**config.mk**
```make
export PLATFORM = ihp-sg13g2
export DESIGN_NAME = wb_rr_arbiter
export DESIGN_NICKNAME = d
export VERILOG_FILES = /design/src/rtl/wb_rr_arbiter.sv
export SDC_FILE = /design/constraint.sdc
export NUM_CORES = 1
export LEC_CHECK = 0
export ABC_AREA = 1
export BUFFER_PORTS_ARGS = -buffer_cell sg13g2_buf_2
export CAP_MARGIN = 20
export CORE_ASPECT_RATIO = 0.9
export CORE_MARGIN = 35
export CORE_UTILIZATION = 35
export CTS_BUF_LIST = sg13g2_buf_16
export DETAILED_ROUTE_END_ITERATION = 16
export GPL_TIMING_DRIVEN = 1
export PLACE_DENSITY = 0.81
export SLEW_MARGIN = 20
export SYNTH_ARGS = -nofsm -noshare
export SYNTH_HDL_FRONTEND = slang
export SYNTH_HIERARCHICAL = 1
export SYNTH_SLANG_ARGS = --single-unit
```
**constraint.sdc**
```tcl
create_clock -name clk_i -period 2.5 [get_ports clk_i]
set_input_delay 0.625 -clock clk_i [delete_from_list [all_inputs] [get_ports clk_i]]
set_output_delay 0.625 -clock clk_i [all_outputs]
set_load 0.03 [all_outputs]
```
**src/rtl/wb_rr_arbiter.sv**
```systemverilog
// Round-robin Wishbone arbiter: NUM_MASTERS pipelined masters share one slave,
// with an outstanding-strobe cap and a response timeout that aborts the grant.

module wb_rr_lane (
  input  logic sel,
  input  logic granted,
  input  logic aborting,
  input  logic s_ack,
  input  logic s_err,
  input  logic s_stall,
  input  logic limit,
  input  logic has_out,
  output logic ack,
  output logic err,
  output logic stall
);
  logic own;
  assign own   = granted & sel;
  assign ack   = own & s_ack & has_out;
  assign err   = (own & s_err & has_out) | (aborting & sel);
  assign stall = ~own | s_stall | limit;
endmodule

module wb_rr_arbiter #(
  parameter int NUM_MASTERS     = 4,
  parameter int ADDR_WIDTH      = 16,
  parameter int DATA_WIDTH      = 32,
  parameter int MAX_OUTSTANDING = 8,
  parameter int TIMEOUT         = 64
) (
  input  logic                            clk_i,
  input  logic                            rst_i,
  input  logic [NUM_MASTERS-1:0]          m_cyc_i,
  input  logic [NUM_MASTERS-1:0]          m_stb_i,
  input  logic [NUM_MASTERS-1:0]          m_we_i,
  input  logic [NUM_MASTERS*ADDR_WIDTH-1:0] m_adr_i,
  input  logic [NUM_MASTERS*DATA_WIDTH-1:0] m_dat_i,
  output logic [DATA_WIDTH-1:0]           m_dat_o,
  output logic [NUM_MASTERS-1:0]          m_ack_o,
  output logic [NUM_MASTERS-1:0]          m_err_o,
  output logic [NUM_MASTERS-1:0]          m_stall_o,
  output logic                            s_cyc_o,
  output logic                            s_stb_o,
  output logic                            s_we_o,
  output logic [ADDR_WIDTH-1:0]           s_adr_o,
  output logic [DATA_WIDTH-1:0]           s_dat_o,
  input  logic [DATA_WIDTH-1:0]           s_dat_i,
  input  logic                            s_ack_i,
  input  logic                            s_err_i,
  input  logic                            s_stall_i,
  output logic [NUM_MASTERS-1:0]          gnt_o,
  output logic                            timeout_o
);
  localparam int IDX_W = (NUM_MASTERS > 1) ? $clog2(NUM_MASTERS) : 1;
  localparam int OUT_W = $clog2(MAX_OUTSTANDING + 1);
  localparam int TMO_W = $clog2(TIMEOUT);

  typedef enum logic [1:0] {IDLE, GRANTED, ABORT} state_t;

  state_t           state, state_n;
  logic [IDX_W-1:0] g, g_n, p, p_n, pick, idx, g_inc;
  logic [OUT_W-1:0] out_cnt, out_n;
  logic [TMO_W-1:0] tmo_cnt, tmo_n;
  logic             any_req, granted, aborting, limit, has_out, accept, fwd;

  logic [NUM_MASTERS-1:0][ADDR_WIDTH-1:0] adr_v;
  logic [NUM_MASTERS-1:0][DATA_WIDTH-1:0] dat_v;
  assign adr_v = m_adr_i;
  assign dat_v = m_dat_i;

  // Outputs are forced to their idle values while reset is held, not just after the edge.
  assign granted  = (state == GRANTED) & ~rst_i;
  assign aborting = (state == ABORT) & ~rst_i;
  assign limit    = (out_cnt == OUT_W'(MAX_OUTSTANDING));
  assign has_out  = (out_cnt != '0);
  assign g_inc    = IDX_W'((int'(g) + 1) % NUM_MASTERS);

  assign s_cyc_o   = granted;
  assign s_stb_o   = granted & m_stb_i[g] & ~limit;
  assign s_we_o    = m_we_i[g];
  assign s_adr_o   = adr_v[g];
  assign s_dat_o   = dat_v[g];
  assign m_dat_o   = s_dat_i;
  assign gnt_o     = granted ? (NUM_MASTERS'(1) << g) : '0;
  assign timeout_o = aborting;

  assign accept = s_stb_o & ~s_stall_i;
  assign fwd    = (s_ack_i | s_err_i) & has_out;

  for (genvar k = 0; k < NUM_MASTERS; k++) begin : g_lane
    wb_rr_lane u_lane (
      .sel     (g == IDX_W'(k)),
      .granted (granted),
      .aborting(aborting),
      .s_ack   (s_ack_i),
      .s_err   (s_err_i),
      .s_stall (s_stall_i),
      .limit   (limit),
      .has_out (has_out),
      .ack     (m_ack_o[k]),
      .err     (m_err_o[k]),
      .stall   (m_stall_o[k])
    );
  end

  // First requester at or above the round-robin pointer, wrapping.
  always_comb begin
    pick    = p;
    idx     = '0;
    any_req = 1'b0;
    for (int i = 0; i < NUM_MASTERS; i++) begin
      idx = IDX_W'((int'(p) + i) % NUM_MASTERS);
      if (!any_req && m_cyc_i[idx]) begin
        any_req = 1'b1;
        pick    = idx;
      end
    end
  end

  always_comb begin
    state_n = state;
    g_n     = g;
    p_n     = p;
    out_n   = out_cnt;
    tmo_n   = '0;
    case (state)
      IDLE: begin
        out_n = '0;
        if (any_req) begin
          g_n     = pick;
          state_n = GRANTED;
        end
      end
      GRANTED: begin
        if (!m_cyc_i[g]) begin
          state_n = IDLE;
          p_n     = g_inc;
          out_n   = '0;
        end else if (has_out && tmo_cnt == TMO_W'(TIMEOUT - 1) && !s_ack_i && !s_err_i) begin
          state_n = ABORT;
        end else begin
          if (accept && !fwd)      out_n = out_cnt + 1'b1;
          else if (!accept && fwd) out_n = out_cnt - 1'b1;
          if (has_out && !s_ack_i && !s_err_i) tmo_n = tmo_cnt + 1'b1;
        end
      end
      ABORT: begin
        state_n = IDLE;
        p_n     = g_inc;
        out_n   = '0;
      end
      default: state_n = IDLE;
    endcase
  end

  always_ff @(posedge clk_i) begin
    if (rst_i) begin
      state   <= IDLE;
      g       <= '0;
      p       <= '0;
      out_cnt <= '0;
      tmo_cnt <= '0;
    end else begin
      state   <= state_n;
      g       <= g_n;
      p       <= p_n;
      out_cnt <= out_n;
      tmo_cnt <= tmo_n;
    end
  end
endmodule

```
==> results of run 1 <==
state kept, by name (all words and copies together), names as in the netlist:
| name | cells |
|---|---|
| state | 2 |
| out_cnt | 4 |
| tmo_cnt | 6 |
| p | 2 |
| g | 2 |
worst max-delay path: cells and delay by family, from the launching register on:
family                 cells  cell delay (ps)
AO/OA/AOI/OAI              1              110
AND/OR/NAND/NOR            2              340
buffers and inverters      4              660
flip-flops                 1              250
cell usage after synthesis (all sizes together), types with 4 or more instances:
cell,instances,area [um2]
buf,56,439
inv,32,185
a21oi,12,120
dfrbpq,16,784
o21ai,16,145
xnor2,6,87.1
nand3,8,72.6
nor3,9,96.2
and2,4,36.3
nand2,108,846
nor2b,7,67.1
nand2b,5,45.4
nor2,34,258
a22oi,99,1070
final timing paths:
check	from	cells past startpoint	slack, ps	end
worst min register to register	tmo_cnt[0]$_SDFF_PP0_	1	270	tmo_cnt[0]$_SDFF_PP0_
worst max register to register	g[1]$_SDFFE_PP0P_	12	540	out_cnt[2]$_SDFFE_PP0P_
worst max-delay path	g[1]$_SDFFE_PP0P_	7	390	s_adr_o[3]
worst min-delay path	tmo_cnt[0]$_SDFF_PP0_	1	270	tmo_cnt[0]$_SDFF_PP0_
power by group through the flow:
stage | Combinational [mW] | Clock (mW) | Sequential (mW)
2_1_floorplan | 1.44 | 0 | 0.440
6_report | 2.24 | 0.382 | 0.449
4_1_cts | 2.22 | 0.386 | 0.449
3_5_place_dp | 2.21 | 0 | 0.451
5_1_grt | 2.40 | 0.397 | 0.454
3_3_place_gp | 2.17 | 0 | 0.450
layer usage:
metal	up-vias	global-route usage (%)	wire (um)
Metal1	1975	-	-
Metal2	1972	24.3	12900
Metal3	192	15.2	11600
Metal4	0	0.965	1560
Metal5	-	0	0
kinds of logic (layout without fill, tap and decap cells):
kind of cell    count (synthesis)  after routing  share of synthesized area [%]
xor+xnor                        6              6                           2.02
flops                          16             16                           18.1
other cells                     1             16                          0.168
buf+inv                        88            348                           14.4
compound gates                128            128                           31.3
simple gates                  179            179                           33.9
area by class of cell:
class | instances | area (um2) | area share (%)
multi-input cells | 313 | 2910 | 41.7
repair buffers | 311 | 2760 | 39.5
flip-flops and latches | 16 | 784 | 11.2
clock buffers | 5 | 227 | 3.25
inverters | 32 | 185 | 2.65
tie cells | 16 | 116 | 1.66
through the flow:
step	util, %	power, mW	hold slack [ps]	instance area (um2)
floorplan	-	1.88	246	4430
finish	58.4	3.07	267	6980
global placement	56.5	2.62	260	6750
global route	58.4	3.25	293	6980
CTS	58.4	3.05	271	6980
detailed placement	56.5	2.66	265	6750
==> summary.md, run 1 <==
| Metric | Value |
|---|---|
| Fin cells | `693` |
| Post-synth top flop | `dfrbpq_1` |
| Clock Sinks | `16` |
| Arr. time, crit path | `1490 ps` |
| Syn Area/Cell | `10.3 um2` |
| Postcts setup bufs | `0` |
| Synth warnings | `7` |
| Status | `complete, no violations` |
| Rows | `27` |
| Cts repair resizes | `0` |
| Final ANT Viol Nets | `0` |
| Hold bufs inserted after CTS | `0` |
| CP max stage cell | `nor2_1` |
| Total Routed Length | `26,000 um` |
| Clock buffer depth | `2` |
| Post-layout min period | `2110 ps` |
| Clock Latency Late Sink | `130 ps` |
| Io pins | `341` |
| Final Worst Setup Slack | `386 ps` |
| Mapped cell area | `4320 um2` |
| DP HPWL | `23,600 um` |
| Worst EP required | `1880 ps` |
| Number of diodes | `0` |
| Grt ovf | `0` |
| Tap Count | `0` |
| Clk root buf | `buf_16` |
| Critical path class | `reg2out` |
| FMAX | `473 MHz` |
| Filler cells | `701` |
| Setup TNS | `0 ps` |
| Layout area overhead | `61.4%` |
| CTS tree | `built` |
| Pwr dens | `440 nW/um2` |
| Vias in the first global route | `3,972` |
| DP Worst Slack | `407 ps` |
| Die width | `187 um` |
| Core region area | `12,000 um2` |
| Initial core utilization | `36.2%` |
| Synth cell types | `27` |
| # setup viols final | `0` |
| Period utilization | `84.6%` |
| Gate power share | `72.9%` |
| Switching pwr | `1.61 mW` |
| CP max FO | `8` |
| Seq/Total Area, Yosys | `18.1%` |
| Clk pwr share | `12.4%` |
| Worst VDD drop | `18,700 uV` |
| Post-route DRC | `0` |
| Num CTS Buffers | `5` |
| Unrepaired setup endpoints after global routing | `no` |
| WL/cell | `37.6 um` |
| Final Hold Vio Count | `0` |
| CTS HTree Levels | `2` |
| Flop pwr share | `14.6%` |
| GP Congestion | `0.657` |
| IO buf count | `276` |
| First-pass GRT wire length | `34,400 um` |
| Via count | `4,139` |
| Switching Share | `52.5%` |
| Startpoint types | `register` |
| Seq cells post-synth | `16` |
| Drt first-iter violations | `327` |
| Layout Skew | `1.60 ps` |
| Vias per inst | `5.97` |
| Max-fanout violation count | `0` |
| Leakage | `359 nW` |
| Pint | `1.46 mW` |
| Max incr delay on CP | `280 ps` |
| Share of cells above drive strength 1 | `45.0%` |
| Total GRT Usage | `9.87%` |
| Slew @ Worst Pin | `342 ps` |
| CP endpoint kind | `output port` |
| Commonest non-fill, non-tap cell in the layout | `buf_2` |
| Max-cap check violation count | `0` |
| Pin count of the biggest net entering global routing | `9` |
| CP Cell Sequence | `inv_1 > nor2_1 > buf_1 > buf_1 > a22oi_1 > nand2_1 > buf_2` |
| Cells after Synth | `418` |
| Die area | `32,800 um2` |
| Max-slew headroom | `86.4%` |
| Worst-path clk slew | `20 ps` |
| Initial antenna violation count | `0` |
| Placed cells | `688` |
| Most common cell on crit path | `buf_1` |
| Commonest non-fill, non-tap cells in the layout | `276 x buf_2, 99 x a22oi_1, 91 x nand2_1, 35 x buf_1, 31 x nor2_1` |
| Layout net count | `936` |
| Chip height | `175 um` |
| Pre-Repair DR Iteration Count | `4` |
| Min-Delay Path Class | `reg2reg` |
| Slew Limit Fails | `0` |
Note: power is estimated with default switching activity, not from simulation.
==> run 2, diff against run 1 <==
clock period = 2.06 ns   (was 2.5 ns; I/O delays follow)
==> summary.md, run 2 (synthesized netlist as in run 1, its figures left out) <==
| Metric | Value |
|---|---|
| CP Buf/Inv Count | `5 (+1)` |
| Via count | `4,181 (+1.0%)` |
| Worst EP required | `1540 ps (-340 ps)` |
| Reg with most FFs | `tmo_cnt` |
| Leakage | `359 nW (+0.13%)` |
| Cts repair resizes | `0 (unchanged)` |
| Cell family with most CP delay | `buffers and inverters` |
| Total Routed Length | `26,000 um (about the same)` |
| Max-slew headroom | `85.8% (-0.57 points)` |
| Pin count of the biggest net entering global routing | `9 (unchanged)` |
| Worst VDD drop | `15,200 uV (-19%)` |
| CP max stage cell | `dfrbpq_1` |
| DP HPWL | `23,800 um (+0.72%)` |
| Io pins | `341 (unchanged)` |
| Clock Sinks | `16 (unchanged)` |
| Setup TNS | `0 ps (unchanged)` |
| GP Congestion | `0.661 (+0.61%)` |
| Commonest non-fill, non-tap cells in the layout | `280 x buf_2, 99 x a22oi_1, 91 x nand2_1, 37 x buf_1, 31 x nor2_1` |
| Layout area overhead | `63.7%` |
| Startpoint types | `register` |
| Seq. cell area | `784 um2 (unchanged)` |
| Flop pwr share | `14.4% (-0.2 points)` |
| Clock Latency Late Sink | `130 ps (about the same)` |
| Fin cells | `701 (+1.2%)` |
| Total GRT Usage | `9.94% (+0.071 points)` |
| Die width | `187 um (unchanged)` |
| Unrepaired setup endpoints after global routing | `no` |
| CTS tree | `built` |
| CP max FO | `8 (unchanged)` |
| Max-cap check violation count | `0 (unchanged)` |
| Postcts setup bufs | `0 (unchanged)` |
| Clk root buf | `buf_16` |
| Filler cells | `675 (-3.7%)` |
| Switching Share | `52.0% (-0.47 points)` |
| Utilization after layout | `59.2% (+0.82 points)` |
| Pwr dens | `537 nW/um2 (+22%)` |
| Num CTS Buffers | `5 (unchanged)` |
| Die area | `32,800 um2 (unchanged)` |
| Vias per inst | `5.96 (-0.14%)` |
| Final Hold Vio Count | `0 (unchanged)` |
| Area of the multi-input gates | `2910 um2 (unchanged)` |
| Arr. time, crit path | `1370 ps (-120 ps)` |
| Pint | `1.82 mW (+25%)` |
| Slew Limit Fails | `0 (unchanged)` |
| Worst-path clk slew | `20 ps (about the same)` |
| # setup viols final | `0 (unchanged)` |
| Post-layout min period | `1880 ps` |
| Max incr delay on CP | `260 ps (-20 ps)` |
| FMAX | `531 MHz` |
| Chip height | `175 um (unchanged)` |
| Initial antenna violation count | `0 (unchanged)` |
| Biggest regs | `tmo_cnt (6), out_cnt (4)` |
| Critical path class | `reg2out` |
| Gate power share | `73.3% (+0.4 points)` |
| Max FFs per register | `6 (unchanged)` |
| Placed cells | `696 (+1.2%)` |
| Switching pwr | `1.97 mW (+23%)` |
| Grt ovf | `0 (unchanged)` |
| WL/cell | `37.1 um (-1.2%)` |
| Fin Hold WS | `262 ps (-4.30 ps)` |
| Status | `complete, no violations` |
| Pre-Repair DR Iteration Count | `4 (unchanged)` |
| CTS HTree Levels | `2 (unchanged)` |
| CP Cell Sequence | `inv_1 > nor2_1 > buf_2 > buf_1 > buf_1 > a22oi_1 > nand2_1 > buf_2` |
| Vias in the first global route | `4,055 (+2.1%)` |
| Tap Count | `0 (unchanged)` |
| Hold bufs inserted after CTS | `0 (unchanged)` |
| Share of cells above drive strength 1 | `45.4% (+0.34 points)` |
| First-pass GRT wire length | `34,600 um (+0.48%)` |
| Final ANT Viol Nets | `0 (unchanged)` |
| Clk pwr share | `12.3% (about the same)` |
| Period utilization | `91.4%` |
| Layout Skew | `2.29 ps (+0.690 ps)` |
| Initial core utilization | `36.2% (unchanged)` |
| Layout net count | `944 (+0.85%)` |
| Clock buffer depth | `2 (unchanged)` |
| IO buf count | `276 (unchanged)` |
| Slew @ Worst Pin | `356 ps (+14.3 ps)` |
| CP endpoint kind | `output port` |
| Min-Delay Path Class | `reg2reg` |
| Commonest non-fill, non-tap cell in the layout | `buf_2` |
| Rows | `27 (unchanged)` |
| Max-fanout violation count | `0 (unchanged)` |
| Number of diodes | `0 (unchanged)` |
| Core region area | `12,000 um2 (unchanged)` |
| Drt first-iter violations | `325 (-0.61%)` |
| Post-route DRC | `0 (unchanged)` |
-- run 2: cell types whose count changed in the layout (fill, tap and decap cells not counted), sizes merged --
cell / change
buf: +8
-- run 2: worst reg2reg max path, stage by stage (launching register included) --
cell      delay, ps
dfrbpq_1        250
inv_2            60
nor3_2          280
nand2_2         130
nor3_2          200
nand3_1         160
a21oi_2         130
o21ai_1          80
nand2_1          40
nand3_1          90
a21oi_1          90
-- run 2: path summary, 6_finish.rpt --
| check | from | to | slack (ps) | cells after the start |
|---|---|---|---|---|
| min | tmo_cnt[0]$_SDFF_PP0_ | tmo_cnt[0]$_SDFF_PP0_ | 260 | 1 |
| max | g[0]$_SDFFE_PP0P_ | s_adr_o[14] | 180 | 8 |
| min reg2reg | tmo_cnt[0]$_SDFF_PP0_ | tmo_cnt[0]$_SDFF_PP0_ | 260 | 1 |
| max reg2reg | state[0]$_SDFFE_PP0P_ | out_cnt[3]$_SDFFE_PP0P_ | 430 | 10 |
-- run 2: power by group through the flow --
| stage | registers (mW) | logic [mW] | clock network (mW) |
|---|---|---|---|
| global route | 0.551 | 2.99 | 0.484 |
| global placement | 0.545 | 2.70 | 0 |
| detailed placement | 0.547 | 2.76 | 0 |
| CTS | 0.545 | 2.77 | 0.470 |
| finish | 0.547 | 2.79 | 0.466 |
| floorplan | 0.534 | 1.74 | 0 |
-- run 2: layout make-up --
cell class | instances | area share (%)
clock buffer | 5 | 3.21
inverter | 32 | 2.62
multi-input combinational | 313 | 41.1
sequential | 16 | 11.1
tie | 16 | 1.64
timing repair buffer | 319 | 40.4
-- run 2: through the flow --
stage | power (mW) | setup slack (ps) | cell area [um2]
floorplan | 2.28 | 271 | 4430
global placement | 3.25 | 261 | 6850
detailed placement | 3.31 | 126 | 6850
CTS | 3.79 | 191 | 7080
global route | 4.03 | 71.6 | 7080
finish | 3.80 | 176 | 7080
-- run 2: metal layers --
layer	wire length [um]	vias up	global-route usage, %
Metal1	-	1989	-
Metal5	0	-	0
Metal3	11500	227	15.3
Metal2	12500	1965	24.4
Metal4	1980	0	0.978
